**src/rtl/conv33_stream_ctrl_if.sv**
```systemverilog
// Stream control bundle between the conv33 sequencer (master) and the
// line-buffer/compute datapath it drives (slave).
interface conv33_stream_ctrl_if #(
  parameter int CW = 16
);
  logic          start;
  logic          in_inst_input_read_valid;
  logic          out_inst_output_write_en;
  logic [CW-1:0] out_x;
  logic [CW-1:0] out_y;
  logic          busy;
  logic          done;

  modport master (
    input  start,
    output in_inst_input_read_valid, out_inst_output_write_en,
    output out_x, out_y, busy, done
  );

  modport slave (
    output start,
    input  in_inst_input_read_valid, out_inst_output_write_en,
    input  out_x, out_y, busy, done
  );
endinterface

```
**src/rtl/conv33_stream_ctrl.sv**
```systemverilog
// Frame sequencer for the 3x3 convolution: streams IMG_W*IMG_H read strobes and
// raises write_en when a full 9-tap window reaches the compute unit.
module conv33_stream_ctrl #(
  parameter int IMG_W  = 64,
  parameter int IMG_H  = 64,
  parameter int IN_LAT = 1,
  parameter int CW     = 16
) (
  input  logic                 clk,
  input  logic                 reset,
  conv33_stream_ctrl_if.master bus
);

  if (IMG_W < 3 || IMG_H < 3 || IN_LAT < 1 || IN_LAT > 8) begin : g_cfg_err
    $error("conv33_stream_ctrl: IMG_W/IMG_H must be >= 3 and IN_LAT in 1..8");
  end

  localparam logic [CW-1:0] W_LAST   = CW'(IMG_W - 1);
  localparam logic [CW-1:0] H_LAST   = CW'(IMG_H - 1);
  localparam logic [3:0]    LAT_LAST = 4'(IN_LAT - 1);

  typedef enum logic [1:0] {S_IDLE, S_STREAM, S_DRAIN, S_DONE} state_e;

  typedef struct packed {
    logic          v;
    logic [CW-1:0] x;
    logic [CW-1:0] y;
  } tap_t;

  state_e        state_q, state_d;
  logic [CW-1:0] col_q, col_d, row_q, row_d;
  logic [3:0]    drn_q, drn_d;
  logic          last_px;
  tap_t          tap0;
  tap_t [IN_LAT-1:0] pipe_q;

  assign last_px = (col_q == W_LAST) && (row_q == H_LAST);

  always_ff @(posedge clk or negedge reset) begin
    if (!reset) begin
      state_q <= S_IDLE;
      col_q   <= '0;
      row_q   <= '0;
      drn_q   <= '0;
    end else begin
      state_q <= state_d;
      col_q   <= col_d;
      row_q   <= row_d;
      drn_q   <= drn_d;
    end
  end

  always_comb begin
    state_d = state_q;
    col_d   = col_q;
    row_d   = row_q;
    drn_d   = drn_q;
    unique case (state_q)
      S_IDLE: begin
        col_d = '0;
        row_d = '0;
        if (bus.start) state_d = S_STREAM;
      end
      S_STREAM: begin
        if (last_px) begin
          col_d   = '0;
          row_d   = '0;
          drn_d   = '0;
          state_d = S_DRAIN;
        end else if (col_q == W_LAST) begin
          col_d = '0;
          row_d = row_q + CW'(1);
        end else begin
          col_d = col_q + CW'(1);
        end
      end
      S_DRAIN: begin
        if (drn_q == LAT_LAST) state_d = S_DONE;
        else                   drn_d   = drn_q + 4'd1;
      end
      S_DONE:  state_d = S_IDLE;
      default: state_d = S_IDLE;
    endcase
  end

  // A window is complete once the pixel being read sits at row>=2, col>=2;
  // its top-left coordinate then travels with it through the input latency.
  always_comb begin
    tap0   = '0;
    tap0.v = (state_q == S_STREAM) && (row_q >= CW'(2)) && (col_q >= CW'(2));
    if (tap0.v) begin
      tap0.x = col_q - CW'(2);
      tap0.y = row_q - CW'(2);
    end
  end

  always_ff @(posedge clk or negedge reset) begin
    if (!reset) begin
      pipe_q <= '0;
    end else begin
      pipe_q[0] <= tap0;
      for (int i = 1; i < IN_LAT; i++) pipe_q[i] <= pipe_q[i-1];
    end
  end

  always_comb begin
    bus.in_inst_input_read_valid = (state_q == S_STREAM);
    bus.busy                     = (state_q == S_STREAM) || (state_q == S_DRAIN);
    bus.done                     = (state_q == S_DONE);
    bus.out_inst_output_write_en = pipe_q[IN_LAT-1].v;
    bus.out_x                    = pipe_q[IN_LAT-1].x;
    bus.out_y                    = pipe_q[IN_LAT-1].y;
  end

endmodule

```
**src/flat_wrapper.sv**
```systemverilog
// flat-port wrapper written by rule: the top's interface ports become plain ports
module conv33_stream_ctrl_flat 
#(
  parameter int IMG_W  = 64,
  parameter int IMG_H  = 64,
  parameter int IN_LAT = 1,
  parameter int CW     = 16
)
  (clk, reset, bus_start, bus_in_inst_input_read_valid, bus_out_inst_output_write_en, bus_out_x, bus_out_y, bus_busy, bus_done);
  conv33_stream_ctrl_if #(.CW(CW)) bus_i ();
  input  logic clk;
  input  logic reset;
  input wire logic [$bits(bus_i.start)-1:0] bus_start;
  output wire logic [$bits(bus_i.in_inst_input_read_valid)-1:0] bus_in_inst_input_read_valid;
  output wire logic [$bits(bus_i.out_inst_output_write_en)-1:0] bus_out_inst_output_write_en;
  output wire logic [$bits(bus_i.out_x)-1:0] bus_out_x;
  output wire logic [$bits(bus_i.out_y)-1:0] bus_out_y;
  output wire logic [$bits(bus_i.busy)-1:0] bus_busy;
  output wire logic [$bits(bus_i.done)-1:0] bus_done;
  assign bus_i.start = bus_start;
  assign bus_in_inst_input_read_valid = bus_i.in_inst_input_read_valid;
  assign bus_out_inst_output_write_en = bus_i.out_inst_output_write_en;
  assign bus_out_x = bus_i.out_x;
  assign bus_out_y = bus_i.out_y;
  assign bus_busy = bus_i.busy;
  assign bus_done = bus_i.done;
  conv33_stream_ctrl #(.IMG_W(IMG_W), .IMG_H(IMG_H), .IN_LAT(IN_LAT), .CW(CW)) u_core (.clk(clk), .reset(reset), .bus(bus_i));
endmodule
```
**config.mk**
```make
export PLATFORM = asap7
export DESIGN_NAME = conv33_stream_ctrl_flat
export DESIGN_NICKNAME = d
export VERILOG_FILES = /design/src/rtl/conv33_stream_ctrl_if.sv /design/src/rtl/conv33_stream_ctrl.sv /design/src/flat_wrapper.sv
export SDC_FILE = /design/constraint.sdc
export NUM_CORES = 1
export LEC_CHECK = 0
export ABC_CLOCK_PERIOD_IN_PS = 240
export BUFFER_PORTS_ARGS = -buffer_cell BUFx2_ASAP7_75t_R
export CAP_MARGIN = 20
export CORE_MARGIN = 1
export CORE_UTILIZATION = 40
export CORNER = BC
export CTS_CLUSTER_SIZE = 10
export DETAILED_ROUTE_END_ITERATION = 12
export GPL_ROUTABILITY_DRIVEN = 1
export PLACE_DENSITY = 0.58
export SETUP_SLACK_MARGIN = 20.0
export SLEW_MARGIN = 25
export SYNTH_ARGS = -nofsm -noshare
export SYNTH_HDL_FRONTEND = slang
export SYNTH_SLANG_ARGS = --single-unit
```
**constraint.sdc**
```tcl
# times in ps, capacitances in fF
create_clock -name clk -period 240 [get_ports clk]
set_input_delay 0 -clock clk [delete_from_list [all_inputs] [get_ports clk]]
set_output_delay 0 -clock clk [all_outputs]
set_load 5 [all_outputs]
```
==> results.json, run 1 <==
{
  "status": "completed",
  "drv_cap": 0,
  "seqPwrFrac": 0.275,
  "wl_m4_um": 81,
  "finalNetCount": 542,
  "pin_count": 39,
  "slew_headroom": 0.670,
  "netlist_area_sq_um": 57.2,
  "drt_drc_violations_left": 0,
  "cellPowerDensity_mw_per_mm2": 14300,
  "worstMarginPinSlew_ps": 106,
  "slew_viol_final": 0,
  "grt_max_degree": 43,
  "grt-busiest-layer": "M2",
  "routedWlPerCell_um": 1.62,
  "synthTopCellsByArea": "DFFASRHQNx1 47%, AND2x2 5.5%, INVx1 4.1%",
  "worstPathCellList": "AND5x1, AND4x1, OR2x2, AOI21x1, BUFx6f, AND2x2",
  "wirelength_m2_um": 449,
  "clockBufferDepth": 2,
  "area_growth_pct": 21.1,
  "switching_share": 0.388,
  "drive_above_1_share": 0.342,
  "antenna_left": 0,
  "clk_pin_slew_ps": 16,
  "period_needed_ps": 215,
  "wl_m3_um": 463,
  "grt_use_total": 0.0670,
  "numCtsBuffers": 9,
  "critPathBufInv": 1,
  "num_antenna_cells": 0,
  "grt_pass1_wl_um": 1700,
  "slowest_delay_ps": 56,
  "io_buffer_count": 38,
  "worstSetupEndpointType": "flop",
  "core-area_sq_um": 138,
  "cts_max_level": 3,
  "pwr-share-clk": 0.326,
  "postSynthCellCount": 405,
  "setup_viol": 0,
  "grt_pass1_vias": 3529,
  "rows": 43,
  "syn_avg_cell_area_sq_um": 0.141,
  "worst-setup-path-type": "reg -> reg",
  "cp_top_family": "simple AND/OR/NAND/NOR gates",
  "power.total_uw": 993,
  "min_period_over_period": 0.895,
  "arrival_ps": 258,
  "worst_ep_required_time_ps": 283,
  "yosysTopAreaCell": "DFFASRHQNx1",
  "via_per_inst": 6.14,
  "clk_latency_ps": 47,
  "final_cell_mix": "71 x DFFASRHQNx1, 71 x TIEHIx1, 54 x INVx1, 48 x BUFx2, 36 x AND2x2",
  "firstDrtPassIters": 3,
  "cp-startpoint": "u_core.row_q[3]",
  "dp_hpwl_um": 764,
  "synth_cell_type_count": 30,
  "crit_cells": 6,
  "gr-total-overflow": 0,
  "finalClockSkew_ps": 2.82,
  "hold_viol_final": 0,
  "synth_seq_area_share": 0.470,
  "finalWeightedCongestion": 0.577,
  "routed_wl_um": 1020,
  "cts-root-buf": "BUFx4",
  "rsz0062_at_grt": "false",
  "p_sw_uw": 386,
  "r2r_cells": 6,
  "start_util": 0.415,
  "synth_seq_cells": 71,
  "die_w_um": 14.0,
  "hp-class": "in -> async",
  "cts.sinks": 71,
  "ys_warn_count": 1,
  "cp-start-kind": "flop",
  "grt.m2_usage": 0.165,
  "peakVddDrop_uv": 5270,
  "num_vias": 3869,
  "comb_power_share": 0.399,
  "m4_usage": 0.0200,
  "r2r_start": "u_core.row_q[3]",
  "r2r_end": "u_core.bus.out_y[2]",
  "cts_tree": "built",
  "use_m3": 0.121,
  "cp_max_fo": 32,
  "crit_end": "u_core.bus.out_y[2]",
  "p_int_uw": 607,
  "dieArea_sq_um": 195,
  "synth.top_cell.area_share": 0.470,
  "r2r_slack_ps": 25,
  "leakage_nw": 37.5,
  "drtIter0Drc": 94,
  "cpMaxStageDelayCell": "DFFASRHQNx1",
  "fmax_mhz": 4650,
  "die_y_um": 14.0,
  "finalSetupTns_ps": 0
}
power by group through the flow:
stage	logic [mW]	registers (mW)	clock network, mW
after floorplan	0.318	0.281	0
after global placement	0.383	0.280	0
after detailed placement	0.384	0.280	0
after CTS	0.387	0.273	0.329
after global routing	0.414	0.273	0.342
final	0.397	0.273	0.324
Yosys cell counts, drive strengths merged:
cell       number
AO22            1
NAND2          19
OA21           20
OR2             6
OR3            17
AND5            8
NOR2           17
TIEHI           1
AO21           14
NAND3           2
XOR2            4
OR5             8
INV            54
OAI22           1
BUF            30
AND2           36
AND3           25
AO32            1
AOI21          10
AND4           15
OA31            1
OA22            2
OAI21          14
DFFASRHQN      71
OA211           3
OR4            12
XNOR2          13
cell type report:
cell class | count | area (sq um)
clock buffers | 14 | 1.65
clock inverters | 2 | 0.146
fillers | 742 | 68.6
inverters | 54 | 2.36
multi-input cells | 249 | 25.7
flip-flops and latches | 71 | 26.9
well taps | 86 | 2.51
tie cells | 71 | 3.11
repair buffers | 83 | 6.88
logic make-up (layout without fill, tap and decap cells):
logic type | count (synthesis) | after routing | synth area share
compound gates | 67 | 67 | 0.128
xor+xnor | 17 | 17 | 0.0477
buf+inv | 84 | 153 | 0.0833
flops | 71 | 71 | 0.470
other cells | 1 | 71 | 0.000765
simple gates | 165 | 165 | 0.270
worst min-delay path by stage:
stage                                                      to  slack (ps)  cells after the start
after floorplan           u_core.bus.out_inst_output_write_en         -17                      0
after global placement                        u_core.drn_q[0]          19                      1
after detailed placement                      u_core.drn_q[1]          18                      1
after CTS                                   u_core.state_q[0]         0.3                      5
after global routing                          u_core.row_q[1]           9                      6
final                                         u_core.row_q[1]          10                      6
state kept, by name (all words and copies together), names as in the netlist:
signal / cells
u_core.state_q: 2
u_core.bus.out_inst_output_write_en: 1
u_core.drn_q: 4
u_core.bus.out_y: 16
u_core.bus.out_x: 16
u_core.col_q: 16
u_core.row_q: 16
per-layer routing:
layer  vias to the layer above  part of all wire
M6                           0                 0
M7                           -                 0
M1                        1553                 -
M2                        2122              0.44
M3                         163              0.45
M4                          31             0.079
M5                           0             0.026
worst min-delay path: cells and delay by family:
kind	cells	cell delay, ps
buffers and inverters	6	79
repair_timing:
item                                    4_1_cts  5_1_grt
endpoints found under the setup margin        3        6
endpoints found under the hold margin        30        6
pin swaps                                     2        2
hold buffers                                  6        2
setup buffers                                 2        1
resized for setup                             0        4
through the flow:
step                cells  worst slack (ps)  hold WS (ps)  cell area (sq um)  utilization
global placement      603              20.1          18.5               66.4        0.481
CTS                   627              20.8         0.297               68.8        0.499
finish                630              25.1          9.96               69.3        0.502
global route          630              20.4          8.96               69.3        0.502
detailed placement    603              18.3          18.5               66.4        0.481
floorplan             475              7.77         -16.9               60.3            -
No activity file was read; power rests on OpenSTA's default activity.
==> run 2: changes to the inputs <==
CORE_UTILIZATION = 30   (was 40)
PLACE_DENSITY = 0.47   (was 0.58)
==> run 2 against run 1 <==
Compared with the run above:
- hold slack worse by 6.4 ps
- routed wire length increased by 8.6%
- fmax decreased by 2.2%
- global-route usage shrank 1.0 points
- largest cell class unchanged
==> results.json, run 2 (synthesis results as in run 1) <==
{
  "routed_wl_um": 1110,
  "p_sw_uw": 379,
  "core-area_sq_um": 186,
  "fin_hold_ws_ps": 3.56,
  "fillers": 921,
  "hold_viol_final": 0,
  "dp_hpwl_um": 811,
  "cts_tree": "built",
  "pin_count": 39,
  "cts_max_level": 3,
  "drive_above_1_share": 0.339,
  "rows": 50,
  "grt_use_total": 0.0568,
  "grt_max_degree": 44,
  "final_cell_mix": "71 x DFFASRHQNx1, 71 x TIEHIx1, 54 x INVx1, 47 x BUFx2, 36 x AND2x2",
  "finalWeightedCongestion": 0.552,
  "arrival_ps": 252,
  "cpMostUsedCell": "OR5x1",
  "cellPowerDensity_mw_per_mm2": 14200,
  "io_buffer_count": 38,
  "via_per_inst": 6.14,
  "clockBufferDepth": 2,
  "routedWlPerCell_um": 1.73,
  "numCtsBuffers": 9,
  "peakVddDrop_uv": 3200,
  "cp_top_family": "simple AND/OR/NAND/NOR gates",
  "cp-start-kind": "flop",
  "rsz0062_at_grt": "true",
  "stdcell_count": 643,
  "finalNetCount": 544,
  "seqPwrFrac": 0.275,
  "hp-class": "in -> async",
  "gr-total-overflow": 0,
  "comb_power_share": 0.405,
  "clk_pin_slew_ps": 16,
  "num_vias": 3950,
  "setup_viol": 0,
  "cts-root-buf": "BUFx4",
  "grt_pass1_vias": 3646,
  "worst-setup-path-type": "reg -> reg",
  "status": "completed",
  "slowest_delay_ps": 43,
  "clk_latency_ps": 47,
  "slew_headroom": 0.671,
  "worstMarginPinSlew_ps": 105,
  "fin_area_sq_um": 69.7,
  "antenna_left": 0,
  "cp_max_fo": 6,
  "die_w_um": 15.8,
  "slew_viol_final": 0,
  "switching_share": 0.383,
  "fmax_mhz": 4550,
  "finalSetupTns_ps": 0,
  "p_int_uw": 612,
  "start_util": 0.308,
  "worstSetupEndpointType": "flop",
  "worst_ep_required_time_ps": 272,
  "drv_cap": 0,
  "post_dp_cell_area_sq_um": 67.0,
  "area_growth_pct": 21.8,
  "drt_drc_violations_left": 0,
  "pwr-share-clk": 0.320,
  "cpMaxStageDelayCell": "DFFASRHQNx1",
  "firstDrtPassIters": 3,
  "critPathBufInv": 1,
  "dieArea_sq_um": 250,
  "min_period_over_period": 0.915,
  "finalClockSkew_ps": 2.79,
  "die_y_um": 15.8,
  "grt_pass1_wl_um": 1820,
  "drtIter0Drc": 128,
  "worstPathCellList": "OR5x1, OR5x1, OA21x2, BUFx6f, OR3x1, AOI21x1",
  "period_needed_ps": 220,
  "num_antenna_cells": 0,
  "cts.sinks": 71,
  "leakage_nw": 37.8,
  "dp.cells": 619
}
-- run 2: cell count changes in the layout (fill, tap and decap cells not counted) --
| cell | change |
|---|---|
| BUFx12 | +1 |
| BUFx8 | -1 |
| BUFx2 | -1 |
| NAND2x2 | -1 |
| BUFx6f | +1 |
| BUFx3 | +1 |
| INVx3 | -2 |
| NAND2x1 | +1 |
-- run 2: cell type report --
class | count | area, sq um | area share
Timing Repair Buffer | 85 | 7.12 | 0.102
Sequential cell | 71 | 26.9 | 0.386
Clock buffer | 13 | 1.63 | 0.0234
Tap cell | 100 | 2.92 | 0.0418
Tie cell | 71 | 3.11 | 0.0446
Inverter | 54 | 2.36 | 0.0339
Multi-Input combinational cell | 249 | 25.7 | 0.368
-- run 2: power groups by stage --
stage          combinational, mW  clock (mW)  sequential (mW)
2_1_floorplan              0.318           0            0.281
3_3_place_gp               0.386           0            0.280
3_5_place_dp               0.387           0            0.280
4_1_cts                    0.393       0.324            0.273
5_1_grt                    0.422       0.338            0.273
6_report                   0.401       0.317            0.272
-- run 2: path summary, 6_finish.rpt --
path / from / endpoint / slack (ps) / cells past startpoint
max: u_core.col_q[4] / u_core.row_q[3] / 20 / 6
max in group asynchronous: reset / u_core.col_q[15] / 197 / 5
min reg2reg: u_core.row_q[9] / u_core.row_q[9] / 49 / 1
max reg2reg: u_core.col_q[4] / u_core.row_q[3] / 20 / 6
min: reset / u_core.bus.out_y[3] / 4 / 5
min in group clk: bus_start / u_core.state_q[0] / 13 / 6
-- run 2: layer usage --
metal  routed length, um  up-vias  GRT usage
M6                     0        0          0
M2                   487     2178      0.141
M7                     0        -          0
M3                   508      187      0.102
M4                    85       31     0.0191
M5                    29        0     0.0177
M1                     -     1554          -
-- run 2: worst register-to-register path, delay by kind of cell, from the launching register on --
family          cells  stage delay (ps)
compound gates      2               36
buf+inv             1               17
flops               1               43
simple gates        3              109
-- run 2: what timing repair did --
item / 4_1_cts / 5_1_grt
resized for setup: 1 / 2
setup buffers: 1 / 2
setup endpoints to repair: 1 / 18
cloned: 0 / 1
pin swaps: 2 / 4
endpoints found under the hold margin: 29 / 0
hold buffers: 7 / 0
-- run 2: through the flow --
step                power (mW)   util  worst slack, ps
CTS                      0.990  0.373             21.3
detailed placement       0.667  0.360             20.4
finish                   0.991  0.375             20.4
floorplan                0.599      -             7.77
global placement         0.665  0.360             22.2
global route              1.03  0.375             16.0
